`config.mk`:
```
export PLATFORM = ihp-sg13g2
export DESIGN_NAME = cdb_rr_scheduler
export DESIGN_NICKNAME = d
export VERILOG_FILES = /design/src/rtl/cdb_rr_scheduler.sv
export SDC_FILE = /design/constraint.sdc
export NUM_CORES = 1
export LEC_CHECK = 0
export BUFFER_PORTS_ARGS = -buffer_cell sg13g2_buf_2
export CELL_PAD_IN_SITES_DETAIL_PLACEMENT = 0
export CELL_PAD_IN_SITES_GLOBAL_PLACEMENT = 2
export CORE_UTILIZATION = 32
export CTS_CLUSTER_DIAMETER = 30
export DETAILED_ROUTE_END_ITERATION = 6
export GPL_TIMING_DRIVEN = 0
export PLACE_DENSITY = 0.93
export RECOVER_POWER = 25
export SLEW_MARGIN = 20
export SYNTH_ARGS = -nofsm -noshare
export SYNTH_HDL_FRONTEND = slang
export SYNTH_SLANG_ARGS = --single-unit
```
`constraint.sdc`:
```
create_clock -name clk -period 2.6 [get_ports clk]
set_input_delay 0.52 -clock clk [delete_from_list [all_inputs] [get_ports clk]]
set_output_delay 0.52 -clock clk [all_outputs]
set_load 0.02 [all_outputs]
```
`src/rtl/cdb_rr_scheduler.sv`:
```
`timescale 1ns/1ps
// Shared types for results leaving the functional units and for the broadcast buses.
// fu_cdb_data_t: one FU result payload. cdb_t: one registered broadcast-bus entry.
package cdb_pkg;
  typedef struct packed {
    logic [5:0]  pd_s;
    logic [4:0]  rob_num;
    logic [31:0] pd_v;
    logic        br_en;
    logic [31:0] br_target;
    logic [31:0] rvfi_data;
  } fu_cdb_data_t;

  typedef struct packed {
    logic        valid;
    logic [5:0]  pd_s;
    logic [4:0]  rob_num;
    logic [31:0] pd_v;
    logic        br_en;
    logic [31:0] branch_pc;
    logic [31:0] rvfi_data;
  } cdb_t;
endpackage

// Purpose: round-robin arbiter sharing NUM_CDB broadcast buses among ALU/CMP and MULT units, with starvation override.
// Latency: ack is combinational in the request cycle; the granted payload appears on cdb one edge later.
// Backpressure: an ungranted unit holds done/payload until acked; flush suppresses all acks and broadcasts.
// Ports: clk/rst (async active-low), flush, {alu_cmp,mult}_done + _output_data in, {alu_cmp,mult}_ack out,
//        cdb[NUM_CDB] registered buses out.
module cdb_rr_scheduler
  import cdb_pkg::*;
#(
  parameter int NUM_ALU_CMP_UNITS = 2,
  parameter int NUM_MULT_UNITS    = 1,
  parameter int NUM_CDB           = 2,
  parameter int STARVE_LIMIT      = 4
) (
  input  logic                                  clk,
  input  logic                                  rst,
  input  logic                                  flush,
  input  logic [NUM_ALU_CMP_UNITS-1:0]          alu_cmp_done,
  input  fu_cdb_data_t [NUM_ALU_CMP_UNITS-1:0]  alu_cmp_output_data,
  input  logic [NUM_MULT_UNITS-1:0]             mult_done,
  input  fu_cdb_data_t [NUM_MULT_UNITS-1:0]     mult_output_data,
  output logic [NUM_ALU_CMP_UNITS-1:0]          alu_cmp_ack,
  output logic [NUM_MULT_UNITS-1:0]             mult_ack,
  output cdb_t [NUM_CDB-1:0]                    cdb
);
  localparam int N  = NUM_ALU_CMP_UNITS + NUM_MULT_UNITS;
  localparam int PW = (N > 1) ? $clog2(N) : 1;
  localparam int CW = $clog2(STARVE_LIMIT + 1);

  // Flattened requester vector: ALU/CMP units low, MULT units above them.
  logic [N-1:0]    req;
  logic [PW-1:0]   rr_ptr;
  logic [CW-1:0]   wait_cnt [N];

  logic [N-1:0]    grant;
  logic            bus_vld  [NUM_CDB];
  logic [PW-1:0]   bus_src  [NUM_CDB];
  cdb_t            bus_nxt  [NUM_CDB];
  logic            rot_any;
  logic [PW-1:0]   rot_last;
  logic            starve_hit;
  logic [PW-1:0]   starve_r;
  logic [PW:0]     scan_w;
  logic [PW-1:0]   scan_r;
  int              nxt;
  logic            ack_en;

  assign req    = {mult_done, alu_cmp_done};
  assign ack_en = rst & ~flush;

  // Grant selection: the lowest-index starved requester owns cdb[0], then the
  // remaining buses are filled in rotating order starting at rr_ptr.
  always_comb begin
    grant      = '0;
    rot_any    = 1'b0;
    rot_last   = '0;
    starve_hit = 1'b0;
    starve_r   = '0;
    scan_w     = '0;
    scan_r     = '0;
    nxt        = 0;
    for (int k = 0; k < NUM_CDB; k++) begin
      bus_vld[k] = 1'b0;
      bus_src[k] = '0;
    end

    // Descending scan so the last hit is the lowest index.
    for (int i = N - 1; i >= 0; i--) begin
      if (req[i] && (wait_cnt[i] == CW'(STARVE_LIMIT))) begin
        starve_hit = 1'b1;
        starve_r   = PW'(i);
      end
    end

    if (starve_hit) begin
      grant[starve_r] = 1'b1;
      bus_vld[0]      = 1'b1;
      bus_src[0]      = starve_r;
      nxt             = 1;
    end

    for (int o = 0; o < N; o++) begin
      scan_w = {1'b0, rr_ptr} + (PW+1)'(o);
      if (scan_w >= (PW+1)'(N)) begin
        scan_w = scan_w - (PW+1)'(N);
      end
      scan_r = scan_w[PW-1:0];
      if (req[scan_r] && !grant[scan_r] && (nxt < NUM_CDB)) begin
        grant[scan_r] = 1'b1;
        for (int k = 0; k < NUM_CDB; k++) begin
          if (k == nxt) begin
            bus_vld[k] = 1'b1;
            bus_src[k] = scan_r;
          end
        end
        nxt      = nxt + 1;
        rot_any  = 1'b1;
        rot_last = scan_r;
      end
    end
  end

  assign alu_cmp_ack = grant[NUM_ALU_CMP_UNITS-1:0] & {NUM_ALU_CMP_UNITS{ack_en}};
  assign mult_ack    = grant[N-1:NUM_ALU_CMP_UNITS] & {NUM_MULT_UNITS{ack_en}};

  // Payload mux per bus. MULT results never carry a branch outcome.
  always_comb begin
    for (int k = 0; k < NUM_CDB; k++) begin
      bus_nxt[k] = '0;
      for (int i = 0; i < NUM_ALU_CMP_UNITS; i++) begin
        if (bus_src[k] == PW'(i)) begin
          bus_nxt[k].pd_s      = alu_cmp_output_data[i].pd_s;
          bus_nxt[k].rob_num   = alu_cmp_output_data[i].rob_num;
          bus_nxt[k].pd_v      = alu_cmp_output_data[i].pd_v;
          bus_nxt[k].rvfi_data = alu_cmp_output_data[i].rvfi_data;
          bus_nxt[k].br_en     = alu_cmp_output_data[i].br_en;
          bus_nxt[k].branch_pc = alu_cmp_output_data[i].br_target;
        end
      end
      for (int j = 0; j < NUM_MULT_UNITS; j++) begin
        if (bus_src[k] == PW'(NUM_ALU_CMP_UNITS + j)) begin
          bus_nxt[k].pd_s      = mult_output_data[j].pd_s;
          bus_nxt[k].rob_num   = mult_output_data[j].rob_num;
          bus_nxt[k].pd_v      = mult_output_data[j].pd_v;
          bus_nxt[k].rvfi_data = mult_output_data[j].rvfi_data;
          bus_nxt[k].br_en     = 1'b0;
          bus_nxt[k].branch_pc = '0;
        end
      end
      bus_nxt[k].valid = bus_vld[k];
      bus_nxt[k].br_en = bus_nxt[k].br_en & bus_vld[k];
    end
  end

  // Broadcast registers: flush only kills valid/br_en, the rest is don't-care.
  always_ff @(posedge clk or negedge rst) begin
    if (!rst) begin
      for (int k = 0; k < NUM_CDB; k++) begin
        cdb[k] <= '0;
      end
    end else if (flush) begin
      for (int k = 0; k < NUM_CDB; k++) begin
        cdb[k].valid <= 1'b0;
        cdb[k].br_en <= 1'b0;
      end
    end else begin
      for (int k = 0; k < NUM_CDB; k++) begin
        cdb[k] <= bus_nxt[k];
      end
    end
  end

  // Pointer advances past the last rotation winner; a starved-only grant
  // leaves it alone so the rotation order is not disturbed.
  always_ff @(posedge clk or negedge rst) begin
    if (!rst) begin
      rr_ptr <= '0;
    end else if (!flush && rot_any) begin
      rr_ptr <= (rot_last == PW'(N - 1)) ? '0 : rot_last + 1'b1;
    end
  end

  always_ff @(posedge clk or negedge rst) begin
    if (!rst) begin
      for (int r = 0; r < N; r++) begin
        wait_cnt[r] <= '0;
      end
    end else begin
      for (int r = 0; r < N; r++) begin
        if (flush || grant[r] || !req[r]) begin
          wait_cnt[r] <= '0;
        end else if (wait_cnt[r] != CW'(STARVE_LIMIT)) begin
          wait_cnt[r] <= wait_cnt[r] + 1'b1;
        end
      end
    end
  end

endmodule
```
* Word-level counts from Yosys, hierarchy flattened *
Index checks and enable logic that the tools add are counted.

storage, ports and cells
  bits in registers = 229
  bits of input ports = 330
  word-level logic and storage cells = 180
  output and inout bits = 221

cells by class
  magnitude comparators = 14
  reductions and logical operators = 35
  $add $sub $neg = 11
  mux-type cells = 79
  eq/ne operators = 14
  bitwise logic cells = 9

operators with widths
  kind                                                                number
  two-way mux 108 bit                                                 6
  == test 2 x 32 -> 1 bit (first input constant)                      3
  logical NOT 32 bit                                                  3
  < comparator 32 x 3 -> 1 bit (second input constant)                3
  adder 32 x 2 -> 32 bit (second input constant)                      2
  two-way mux 32 bit                                                  2
  two-way mux 2 bit                                                   20
  two-way mux 3 bit                                                   10
  two-way mux 1 bit                                                   28
  logical AND 1 bit                                                   14
  binary-select mux 1 bit (select 2 bit)                              6
  < comparator 2 x 3 -> 1 bit (second input constant)                 4
  two-way mux 4 bit                                                   3
  adder 3 x 1 -> 3 bit (second input constant)                        3
  == test 3 bit (second input constant)                               3
  != test 3 bit (second input constant)                               3
  bitwise OR 3 bit                                                    3
  demux 1 bit (select 2 bit)                                          4
  greater-or-equal comparator 2 x 1 -> 1 bit (second input constant)  4
  logical NOT 1 bit                                                   7
  == test 2 bit (second input constant)                               3
  greater-or-equal comparator 3 x 2 -> 1 bit (second input constant)  2
  logical OR 1 bit                                                    6
  nonzero test 2 bit                                                  3
  other kinds (10)                                                    17

* Longest topological paths before layout *
Gate-level depths: netlist (run 1).

  word-level depth = 34
  mapped depth = 16
  mapped depth without buffers = 8

* Worst setup path after synthesis (run 1) *
Ideal clock, no wire load.

  path kind = input -> output
  from = input port alu_cmp_done[1]
  to = output port mult_ack
  arrival time = 1.767 ns
  path buffers = 3
  stages on the path = 11
  data required time = 2.080 ns
  setup slack = 0.313 ns
  cell sequence = nor2b_1 > a22oi_1 > buf_2 > nand2_1 > o21ai_1 > buf_4 > nand3b_1 > buf_4 > and2_1 > mux2_1 > a221oi_1

between the ends
  longest elaborated chain between the ends = 27
  elaborated cells on any way between the ends = 47
  those cells by class = add/sub: 2; order compare: 5; mux: 25; bitwise: 4; reduce/logical: 11

ends and longest elaborated chain
  what                                                                                  RTL line  source
  start, declared                                                                       41        input logic [NUM_ALU_CMP_UNITS-1:0] alu_cmp_done,
  parallel branches: the longest is 25 deep, another holds < comparator 2 x 3 -> 1 bit  -
  two-way mux 3 bit *                                                                   111       if (req[scan_r] && !grant[scan_r] && (nxt < NUM_CDB)) begin
  bitwise AND 1 bit *                                                                   127       assign mult_ack = grant[N-1:NUM_ALU_CMP_UNITS] & {NUM_MULT_UNITS{ack_en}};
  end, declared                                                                         46        output logic [NUM_MULT_UNITS-1:0] mult_ack,

Every way passes the cells marked *. The select of a mux whose other input is x is not followed.

* Worst setup path after layout (run 1) *
  from = register rr_ptr[1]
  to = output port mult_ack

between the ends
  longest elaborated chain between the ends = 21
  elaborated cells on any way between the ends = 59
  those cells by class = add/sub: 6; order compare: 11; mux: 26; bitwise: 4; reduce/logical: 12

ends and longest elaborated chain
  what                                                                                   RTL line  source
  start, declared                                                                        55        logic [PW-1:0] rr_ptr;
  start signal, assigned                                                                 182       rr_ptr <= (rot_last == PW'(N - 1)) ? '0 : rot_last + 1'b1;
  parallel branches: the longest is 19 deep, another holds < comparator 32 x 3 -> 1 bit  -
  two-way mux 3 bit *                                                                    111
  bitwise AND 1 bit *                                                                    127

Marks and branches as above.

==> results of run 1 <==
==> registers in the layout (all words and copies together), names as in the netlist <==
| name | flops |
|---|---|
| cdb | 218 |
| wait_cnt | 9 |
| rr_ptr | 2 |
==> worst min-delay path, cell delays in order (launching register included) <==
cell,delay [ps]
dfrbpq_1,170
nor2_1,50
a21oi_1,30
==> stage by stage <==
step | TNS, ps | cells | util, % | instance area [sq um]
final | -6.49 | 2587 | 48.3 | 37200
after global routing | -280 | 2587 | 48.3 | 37200
after global placement | -272120 | 2181 | 38.6 | 29700
after detailed placement | -103070 | 2383 | 40.5 | 31200
after floorplan | 0 | 1664 | - | 25000
after CTS | 0 | 2570 | 48.3 | 37200
==> power by group <==
group | internal (mW) | switching [mW]
clock | 6.67 | 2.11
sequential | 7.01 | 0.588
combinational | 3.18 | 5.41
total | 16.9 | 8.10
==> repair_timing <==
action / in CTS / in global routing
gates resized for setup: 33 / 28
setup endpoints to repair: 149 / 102
pin swaps: 11 / 13
setup buffers: 24 / 20
==> metal layers <==
metal | up-vias | track usage (%) | wire, um
Metal4 | 9 | 1.30 | 7470
Metal2 | 8374 | 32.1 | 50900
Metal5 | - | 0 | 42
Metal1 | 7972 | - | -
Metal3 | 916 | 21.8 | 47600
==> cells by family (layout without fill, tap and decap cells) <==
family,Yosys count,count (layout),synth area share (%)
buf+inv,291,1214,9.15
simple gates,648,648,23.3
mux,34,34,2.47
compound gates,454,454,19.7
xor+xnor,8,8,0.465
flops,229,229,44.9
==> worst paths after layout <==
| path | cells past startpoint | start | endpoint | slack, ps |
|---|---|---|---|---|
| max | 14 | rr_ptr[1] | mult_ack | -6 |
| max reg2reg | 17 | rr_ptr[1] | cdb[21] | 100 |
| min reg2reg | 2 | cdb[107] | cdb[107] | 290 |
| min in group asynchronous | 3 | rst | cdb[63] | 890 |
| max in group asynchronous | 6 | rst | cdb[161] | 780 |
| min | 2 | cdb[107] | cdb[107] | 290 |
==> cell type report <==
cell class / count / share of cell area [%]
plain buffers: 172 / 4.50
clock buffers: 125 / 14.6
clock inverters: 41 / 0.698
inverters: 113 / 1.66
multi-input cells: 1144 / 31.2
flip-flops and latches: 229 / 30.2
repair buffers: 763 / 17.2
==> synth_stat cells, types with 2 or more instances <==
cell	n	area, sq um
a21o_1	5	63.5
a21oi_1	46	417
a21oi_2	2	29.0
a221oi_1	82	1190
a22oi_1	189	2050
and2_1	8	72.6
and3_1	2	25.4
and4_1	2	29.0
buf_1	109	791
buf_2	43	390
buf_4	16	232
buf_8	9	212
dfrbpq_1	229	11200
inv_1	113	615
mux2_1	34	617
nand2_1	159	1150
nand2b_1	10	90.7
nand3_1	81	735
nand3b_1	4	50.8
nand4_1	110	1200
nor2_1	20	145
nor2b_1	230	2090
nor3_1	10	90.7
nor4_1	3	32.7
o21ai_1	129	1170
or2_1	3	27.2
xnor2_1	5	72.6
xor2_1	3	43.5
==> out/results.ini, run 1 <==
[drt]
route.detailed.vias_per_inst = 6.68
drt.antenna.violating_nets = 0
drt_pre_antenna_iters = 5
post-route-drc-count = 0
wire_per_inst_um = 41.0
violation_count_after_the_first_detailed_routing_iteration = 1498
vias = 17271
routed_wl_um = 106000

[timing]
setup_viol_count_final = 1
period_share_pct = 100
max_fanout_violation_count = 1
hold_violations = 0
timing.hold.ws_ps = 294
worst-slew-pin-transition_ps = 495
timing.final.ws_setup_ps = -6.49
grt_setup_unrepaired = yes
maxSlewHeadroom_pct = 80.3
max_freq_mhz = 384
final_max_slew_viol_count = 0
post_route_clock_skew_ps = 10.6
final.min_clock_period_ps = 2610

[clock_network]
cts_hold_buffers = 0
path_clk_slew_ps = 20
cts_tree = built
ctsLongestPathBuffers = 3
clk_latency_ps = 330
numCtsBuffers = 102
root_buffer = buf_16
cts_max_level = 4
numClockSinks = 229

[status]
status = finished with violations
violations = fanout limit, setup timing

[power_and_ir_drop]
leakagePower_nw = 2760
vdd_drop_max_v = 0.0132
power_dens_cells_nw_per_um2 = 672
total_power_after_layout_mw = 25.0

[global_route]
grt_start_max_net_pins = 17
track_usage_pct = 13.5
grt_antenna_before_repair = 0
gr-total-overflow = 0
grt_first_pass_wirelength_um = 147000
first_global_vias = 17245

[layout]
flow.area_growth_from_synthesis_pct = 48.6
layout.cells.most_common_list = buf_1 (461), buf_2 (437), dfrbpq_1 (228)
mostFrequentLayoutCell = buf_1
nNetsFinal = 2855
antenna_cells_inserted = 0
post_route_cells_drive_above_1_share_pct = 24.9
fillers = 4669
ff_latch_area_sq_um = 11200
area_of_the_multi_input_gates_sq_um = 11600

[setup_path]
endpoint_kind = output pin
cpLargestDelayFamily = compound AO/OA/AOI/OAI gates
worst_setup_path_start_kind = flip-flop
crit_path_cell_trace = buf_8 > buf_1 > nor2b_2 > a22oi_1 > a221oi_1 > buf_2 > o21ai_1 > buf_4 > buf_1 > or2_1 > nand2_1 > a21oi_1 > a221oi_1 > buf_2
timing.critical_path.fanout_max = 5
critPathMaxStageDelay_ps = 220
worst-path-buf-inv = 6
criticalPathCategory = reg2out
timing.critical_path.arrival_ps = 2090
worst_path_max_delay_cell = a221oi_1
critical_path_required_ps = 2080

[placement]
portBuffers = 517
hpwl_um = 86000
pre_cts_setup_slack_ps = -1110
gp_congestion = 0.574

[hold_path]
worstHoldPathType = reg2reg

[floorplan]
floorplan.rows = 73
die_h_um = 315
dieWidth_um = 315
tapCellCount = 0
fp.dieArea_sq_um = 98900
design.portCount = 551
initial_utilization_pct = 32.5
core_sq_um = 77000

[synthesis]
synth_cells = 1664
yosys_register_bits = 229
synth.yosys.seq_area_share_pct = 44.9
synthesis.area_per_instance_sq_um = 15.0
dominantRegCellSynth = dfrbpq_1
syn_area_sq_um = 25000
number_of_distinct_library_cell_variants_in_the_gate_level_netlist_after_synthesis = 36
mappedNetlistNets = 1994
number_of_synthesis_warnings = 1

[job]
max_cap_violations = 0

Note: power is estimated with default switching activity, not from simulation.
==> inputs of run 2 (changes only) <==
--- a/config.mk
+++ b/config.mk
@@ -8,12 +8,13 @@
 export BUFFER_PORTS_ARGS = -buffer_cell sg13g2_buf_2
 export CELL_PAD_IN_SITES_DETAIL_PLACEMENT = 0
 export CELL_PAD_IN_SITES_GLOBAL_PLACEMENT = 2
+export CORE_MARGIN = 35
 export CORE_UTILIZATION = 32
 export CTS_CLUSTER_DIAMETER = 30
 export DETAILED_ROUTE_END_ITERATION = 6
 export GPL_TIMING_DRIVEN = 0
 export PLACE_DENSITY = 0.93
-export RECOVER_POWER = 25
+export RECOVER_POWER = 100
 export SLEW_MARGIN = 20
 export SYNTH_ARGS = -nofsm -noshare
 export SYNTH_HDL_FRONTEND = slang
==> run 2 against run 1 <==
Against the previous run: the run still ends with fanout limit, setup timing unresolved; core utilization down 0.33 points; fmax about the same; global-route usage down 1.5 points; cell area down 0.52%; highest routed layer unchanged; sequential power about the same; sequential cell count unchanged; hold slack better by 1.2 ps; critical path depth down 1; clock power down 0.9%; sequential share of layout area up 0.16 points; die area up 23%.
==> out/results.ini, run 2 (synthesized netlist as in run 1, its figures left out) <==
[clock_network]
ctsLongestPathBuffers = 3  ; unchanged
cts_tree = built
clk_latency_ps = 340  ; about the same
numCtsBuffers = 105  ; +2.9%
cts_max_level = 4  ; unchanged
root_buffer = buf_16
numClockSinks = 229  ; unchanged
path_clk_slew_ps = 20  ; about the same

[drt]
violation_count_after_the_first_detailed_routing_iteration = 1587  ; +5.9%
routed_wl_um = 118000  ; +11%
route.detailed.vias_per_inst = 6.81  ; +2.1%
drt_pre_antenna_iters = 5  ; unchanged
post-route-drc-count = 0  ; unchanged
vias = 17660  ; +2.3%
drt.antenna.violating_nets = 0  ; unchanged
wire_per_inst_um = 45.4  ; +11%

[layout]
antenna_cells_inserted = 0  ; unchanged
flow.area_growth_from_synthesis_pct = 47.9
top_register = cdb
layoutNonFillerInstCount = 2592  ; +0.19%
final_design_area_no_fill_sq_um = 37000  ; -0.52%
post_route_cells_drive_above_1_share_pct = 22.1  ; -2.8 points
layout.cells.most_common_list = buf_1 (530), buf_2 (361), dfrbpq_1 (228)
fillers = 4669  ; unchanged
largest_registers = cdb (218), wait_cnt (9), rr_ptr (2)
nNetsFinal = 2855  ; unchanged
largest_register_ffs = 218  ; unchanged
mostFrequentLayoutCell = buf_1

[power_and_ir_drop]
vdd_drop_max_v = 0.0202  ; +53%
leakagePower_nw = 2780  ; +0.70%
power_dens_cells_nw_per_um2 = 675  ; +0.50%

[floorplan]
tapCellCount = 0  ; unchanged
floorplan.rows = 73  ; unchanged
die_h_um = 350  ; +11%
core_sq_um = 77100  ; +0.17%
initial_utilization_pct = 32.4  ; -0.056 points
dieWidth_um = 350  ; +11%
fp.dieArea_sq_um = 122000  ; +23%
design.portCount = 551  ; unchanged

[placement]
portBuffers = 517  ; unchanged
hpwl_um = 97100  ; +13%
gp_congestion = 0.596  ; +3.8%
dpl.cell_count = 2384  ; +0.042%
placedInstanceArea_sq_um = 31200  ; about the same

[hold_path]
hold_depth = 2  ; unchanged
worstHoldPathType = reg2reg

[timing]
final_max_slew_viol_count = 0  ; unchanged
post_route_clock_skew_ps = 21.1  ; +10.5 ps
hold_violations = 0  ; unchanged
timing.hold.ws_ps = 295  ; +1.23 ps
maxSlewHeadroom_pct = 81.1  ; +0.80 points
setup_viol_count_final = 1  ; unchanged
period_share_pct = 100  ; about the same
timing.final.ws_setup_ps = -7.05  ; -0.566 ps
final.min_clock_period_ps = 2610  ; +0.566 ps
max_fanout_violation_count = 1  ; unchanged
worst-slew-pin-transition_ps = 475  ; -20.2 ps
max_freq_mhz = 384  ; about the same
grt_setup_unrepaired = yes

[setup_path]
endpoint_kind = output pin
critical_path_required_ps = 2080  ; about the same
criticalPathCategory = in2out
worst-path-buf-inv = 5  ; -1
cpLargestDelayFamily = buffers and inverters
worst-r2r-cell-count = 18  ; +1
worstSetupPathDepth = 13  ; -1
worst_path_max_delay_cell = buf_1
timing.critical_path.arrival_ps = 2090  ; about the same
crit_path_cell_trace = buf_2 > buf_1 > buf_1 > nand2b_1 > a21oi_1 > nor4_2 > nor3_2 > nand3b_1 > buf_4 > and2_2 > mux2_1 > a221oi_1 > buf_2
critPathMaxStageDelay_ps = 180  ; -40 ps
timing.critical_path.fanout_max = 8  ; +3
worst_setup_path_start_kind = primary input

[global_route]
grt_start_max_net_pins = 17  ; unchanged
first_global_vias = 17525  ; +1.6%
track_usage_pct = 12.0  ; -1.5 points
grt_antenna_before_repair = 0  ; unchanged
grt_first_pass_wirelength_um = 159000  ; +8.1%
gr-total-overflow = 0  ; unchanged

[status]
violations = fanout limit, setup timing
status = finished with violations

[job]
max_cap_violations = 0  ; unchanged

==> run 2: what timing repair did <==
action,in CTS,in global routing
setup buffers,18,19
hold buffers,0,0
pin swaps,4,14
gates resized for setup,26,40
setup endpoints to repair,155,95
==> run 2: cell type report <==
class	instances	area, sq um	share of cell area [%]
Sequential cell	229	11200	30.3
Multi-Input combinational cell	1144	11600	31.3
Timing Repair Buffer	757	6210	16.8
Buffer	175	1690	4.58
Clock inverter	53	330	0.893
Inverter	113	615	1.66
Clock buffer	121	5310	14.4
==> run 2: metrics by stage <==
step	utilization (%)	TNS, ps	worst slack (ps)	power (mW)
finish	48.0	-7.05	-7.05	25.0
global route	48.0	-207	-101	25.9
CTS	48.0	0	9.81	25.0
detailed placement	40.4	-110160	-1130	16.2
global placement	38.5	-261970	-2130	15.6
floorplan	-	0	313	12.1
==> run 2: worst paths after layout <==
check                                start  slack [ps]       end
setup / recovery           alu_cmp_done[0]          -7  mult_ack
hold / removal                     cdb[18]         290   cdb[18]
setup reg to reg                 rr_ptr[1]         140  cdb[197]
hold reg to reg                    cdb[18]         290   cdb[18]
max in group asynchronous              rst         880  cdb[198]
min in group asynchronous              rst         900   cdb[67]
==> run 2: report_power, final <==
part / switching (mW) / internal (mW) / total, mW
clock: 2.12 / 6.57 / 8.70
sequential: 0.552 / 7.00 / 7.56
combinational: 5.63 / 3.07 / 8.71
==> run 2: worst reg2reg max path: stages, from the launching register on <==
cell and delay [ps]:
dfrbpq_1 190, buf_8 90, xor2_1 170, buf_2 150, a21oi_2 40, o21ai_1 100, a22oi_1 110, buf_4 120
buf_1 80, nor4_2 180, or2_1 120, buf_4 110, buf_4 170, buf_8 110, buf_4 130, buf_2 130
buf_2 160, a22oi_1 100, nand3_1 70
==> run 2: layer usage <==
metal / vias up / GRT usage [%] / routed length (um)
Metal2: 8580 / 28.8 / 56300
Metal5: - / 0 / 216
Metal3: 1091 / 19.4 / 52800
Metal1: 7965 / - / -
Metal4: 24 / 0.831 / 8510
==> inputs of run 3 (changes only) <==
--- a/config.mk
+++ b/config.mk
@@ -13,6 +13,7 @@
 export CTS_CLUSTER_DIAMETER = 30
 export DETAILED_ROUTE_END_ITERATION = 6
 export GPL_TIMING_DRIVEN = 0
+export MAX_ROUTING_LAYER = Metal4
 export PLACE_DENSITY = 0.93
 export RECOVER_POWER = 100
 export SLEW_MARGIN = 20
==> run 3 against run 2 <==
Against the previous run: the run still ends with fanout limit, setup timing unresolved; hold slack improved by 0.95 ps; critical path depth did not move; setup slack improved by 4.5 ps; critical path type unchanged; largest power group unchanged; highest routed layer is now Metal4.
==> out/results.ini, run 3 (synthesized netlist as in run 1, its figures left out) <==
[placement]
dpl.cell_count = 2384  ; unchanged
portBuffers = 517  ; unchanged
gp_congestion = 0.749  ; +26%
hpwl_um = 97100  ; unchanged
placedInstanceArea_sq_um = 31200  ; unchanged

[power_and_ir_drop]
leakagePower_nw = 2780  ; about the same
power_dens_cells_nw_per_um2 = 675  ; about the same
comb_power_share_pct = 35.0  ; about the same
switchingPower_mw = 8.33  ; +0.25%
power_switching_share_pct = 33.3  ; about the same
cellInternalPower_mw = 16.7  ; +0.11%
seqPwrFrac_pct = 30.2  ; about the same
total_power_after_layout_mw = 25.0  ; +0.15%
pwr-share-clk_pct = 34.8  ; about the same
vdd_drop_max_v = 0.0135  ; -33%

[clock_network]
cts_max_level = 4  ; unchanged
path_clk_slew_ps = 20  ; about the same
ctsLongestPathBuffers = 3  ; unchanged
numCtsBuffers = 105  ; unchanged
cts_tree = built
clk_latency_ps = 340  ; about the same
numClockSinks = 229  ; unchanged
root_buffer = buf_16
cts_hold_buffers = 0  ; unchanged

[status]
status = finished with violations
violations = fanout limit, setup timing

[hold_path]
hold_depth = 2  ; unchanged
timing.hold.worst.start = cdb[18]
whs_endpoint = cdb[18]
worstHoldPathType = reg2reg

[drt]
wirelength_metal2_um = 55500  ; -1.3%
vias = 17594  ; -0.37%
route.metal3.wl_um = 52900  ; +0.22%
routed_wl_um = 118000  ; about the same
violation_count_after_the_first_detailed_routing_iteration = 1644  ; +3.6%
wire_per_inst_um = 45.4  ; -0.15%
drt_pre_antenna_iters = 5  ; unchanged
wl_metal4_um = 9320  ; +9.4%
post-route-drc-count = 0  ; unchanged
drt.antenna.violating_nets = 0  ; unchanged
route.detailed.vias_per_inst = 6.78  ; -0.49%

[global_route]
grt_first_pass_wirelength_um = 159000  ; +0.22%
gr-total-overflow = 0  ; unchanged
global_route.usage.metal3_pct = 19.4  ; about the same
grt_antenna_before_repair = 0  ; unchanged
grt_use_metal4_pct = 0.862  ; +0.031 points
global_route.peak_usage_layer = Metal2
grt_util_metal2_pct = 28.8  ; about the same
grt_start_max_net_pins = 17  ; unchanged
first_global_vias = 17575  ; +0.29%
track_usage_pct = 16.6  ; +4.6 points

[timing]
final_max_slew_viol_count = 0  ; unchanged
grt_setup_unrepaired = yes
max_freq_mhz = 384  ; +0.17%
timing.final.ws_setup_ps = -2.58  ; +4.47 ps
hold_violations = 0  ; unchanged
final.min_clock_period_ps = 2600  ; -4.47 ps
worst-slew-pin-transition_ps = 485  ; +10.5 ps
maxSlewHeadroom_pct = 80.7  ; -0.42 points
max_fanout_violation_count = 1  ; unchanged
setup_viol_count_final = 1  ; unchanged
post_route_clock_skew_ps = 28.8  ; +7.70 ps
period_share_pct = 100  ; -0.17 points

[setup_path]
timing.critical_path.fanout_max = 8  ; unchanged
worst-r2r-cell-count = 17  ; -1
endpoint_kind = output pin
critPathMaxStageDelay_ps = 180  ; about the same
worst_path_max_delay_cell = buf_1
worst_setup_path_start_kind = primary input
worst-r2r-setup-slack_ps = 100  ; -40 ps
crit_path_cell_trace = buf_2 > buf_1 > buf_1 > nand2b_1 > a21oi_1 > nor4_2 > nor3_2 > nand3b_1 > buf_4 > and2_2 > mux2_1 > a221oi_1 > buf_2
critical_path_required_ps = 2080  ; about the same
worstReg2RegStart = rr_ptr[0]
timing.critical_path.arrival_ps = 2080  ; about the same
criticalPathCategory = in2out
rr_endpoint = cdb[27]

[layout]
flow.area_growth_from_synthesis_pct = 48.0
largest_register_ffs = 218  ; unchanged
fillers = 4668  ; -0.021%
largest_registers = cdb (218), wait_cnt (9), rr_ptr (2)
layoutNonFillerInstCount = 2595  ; +0.12%
antenna_cells_inserted = 0  ; unchanged
layout.cells.most_common_list = buf_1 (530), buf_2 (364), dfrbpq_1 (228)
post_route_cells_drive_above_1_share_pct = 22.2  ; +0.17 points
final_design_area_no_fill_sq_um = 37000  ; +0.11%
top_register = cdb
nNetsFinal = 2858  ; +0.11%
mostFrequentLayoutCell = buf_1

[floorplan]
fp.dieArea_sq_um = 122000  ; unchanged
die_h_um = 350  ; unchanged
design.portCount = 551  ; unchanged
tapCellCount = 0  ; unchanged
core_sq_um = 77100  ; unchanged
floorplan.rows = 73  ; unchanged
initial_utilization_pct = 32.4  ; unchanged
dieWidth_um = 350  ; unchanged

[job]
max_cap_violations = 0  ; unchanged

[run 3: cell type report]
type | count | area, sq um | share of cell area [%]
Clock inverter | 53 | 330 | 0.892
Sequential cell | 229 | 11200 | 30.3
Multi-Input combinational cell | 1144 | 11600 | 31.3
Timing Repair Buffer | 760 | 6240 | 16.9
Clock buffer | 121 | 5310 | 14.4
Buffer | 175 | 1690 | 4.55
Inverter | 113 | 615 | 1.66
[run 3: per-layer routing]
| metal | vias to the layer above | part of all wire, % |
|---|---|---|
| Metal2 | 8579 | 47 |
| Metal5 | - | 0 |
| Metal3 | 1035 | 45 |
| Metal4 | 0 | 7.9 |
| Metal1 | 7980 | - |
[run 3: worst max path at each step]
stage                     endpoint             from  cells after the start
after detailed placement  cdb[214]  alu_cmp_done[1]                     21
final                     mult_ack  alu_cmp_done[0]                     13
after global placement    mult_ack              rst                      4
after global routing      mult_ack  alu_cmp_done[0]                     13
after CTS                  cdb[15]        rr_ptr[0]                     17
after floorplan           mult_ack  alu_cmp_done[1]                     11
[run 3: power by group through the flow]
stage	Clock (mW)	Combinational (mW)	Sequential, mW
after floorplan	0	3.77	8.37
after global routing	8.90	9.37	7.65
after global placement	0	8.08	7.57
final	8.70	8.75	7.55
after detailed placement	0	8.65	7.57
after CTS	8.69	8.79	7.57
[run 3: timing repair]
action                                  CTS  global route
hold endpoints to repair                  0             0
endpoints found under the setup margin  155            93
cloned                                    0             0
setup buffers                            18            22
pin swaps                                 4            16
resized for setup                        26            45
[run 3: critical path: cells and delay by family]
| kind | cells | cell delay, ps |
|---|---|---|
| compound gates | 2 | 250 |
| mux | 1 | 120 |
| simple gates | 5 | 560 |
| buf+inv | 5 | 610 |
[run 3: metrics by stage]
| stage | worst slack (ps) | TNS [ps] | hold slack [ps] | utilization, % |
|---|---|---|---|---|
| 2_1_floorplan | 313 | 0 | 277 | - |
| 3_3_place_gp | -2130 | -261970 | 287 | 38.5 |
| 3_5_place_dp | -1130 | -110160 | 290 | 40.4 |
| 4_1_cts | 9.81 | 0 | 269 | 48.0 |
| 5_1_grt | -98.6 | -245 | 238 | 48.0 |
| 6_report | -2.58 | -2.58 | 296 | 48.0 |
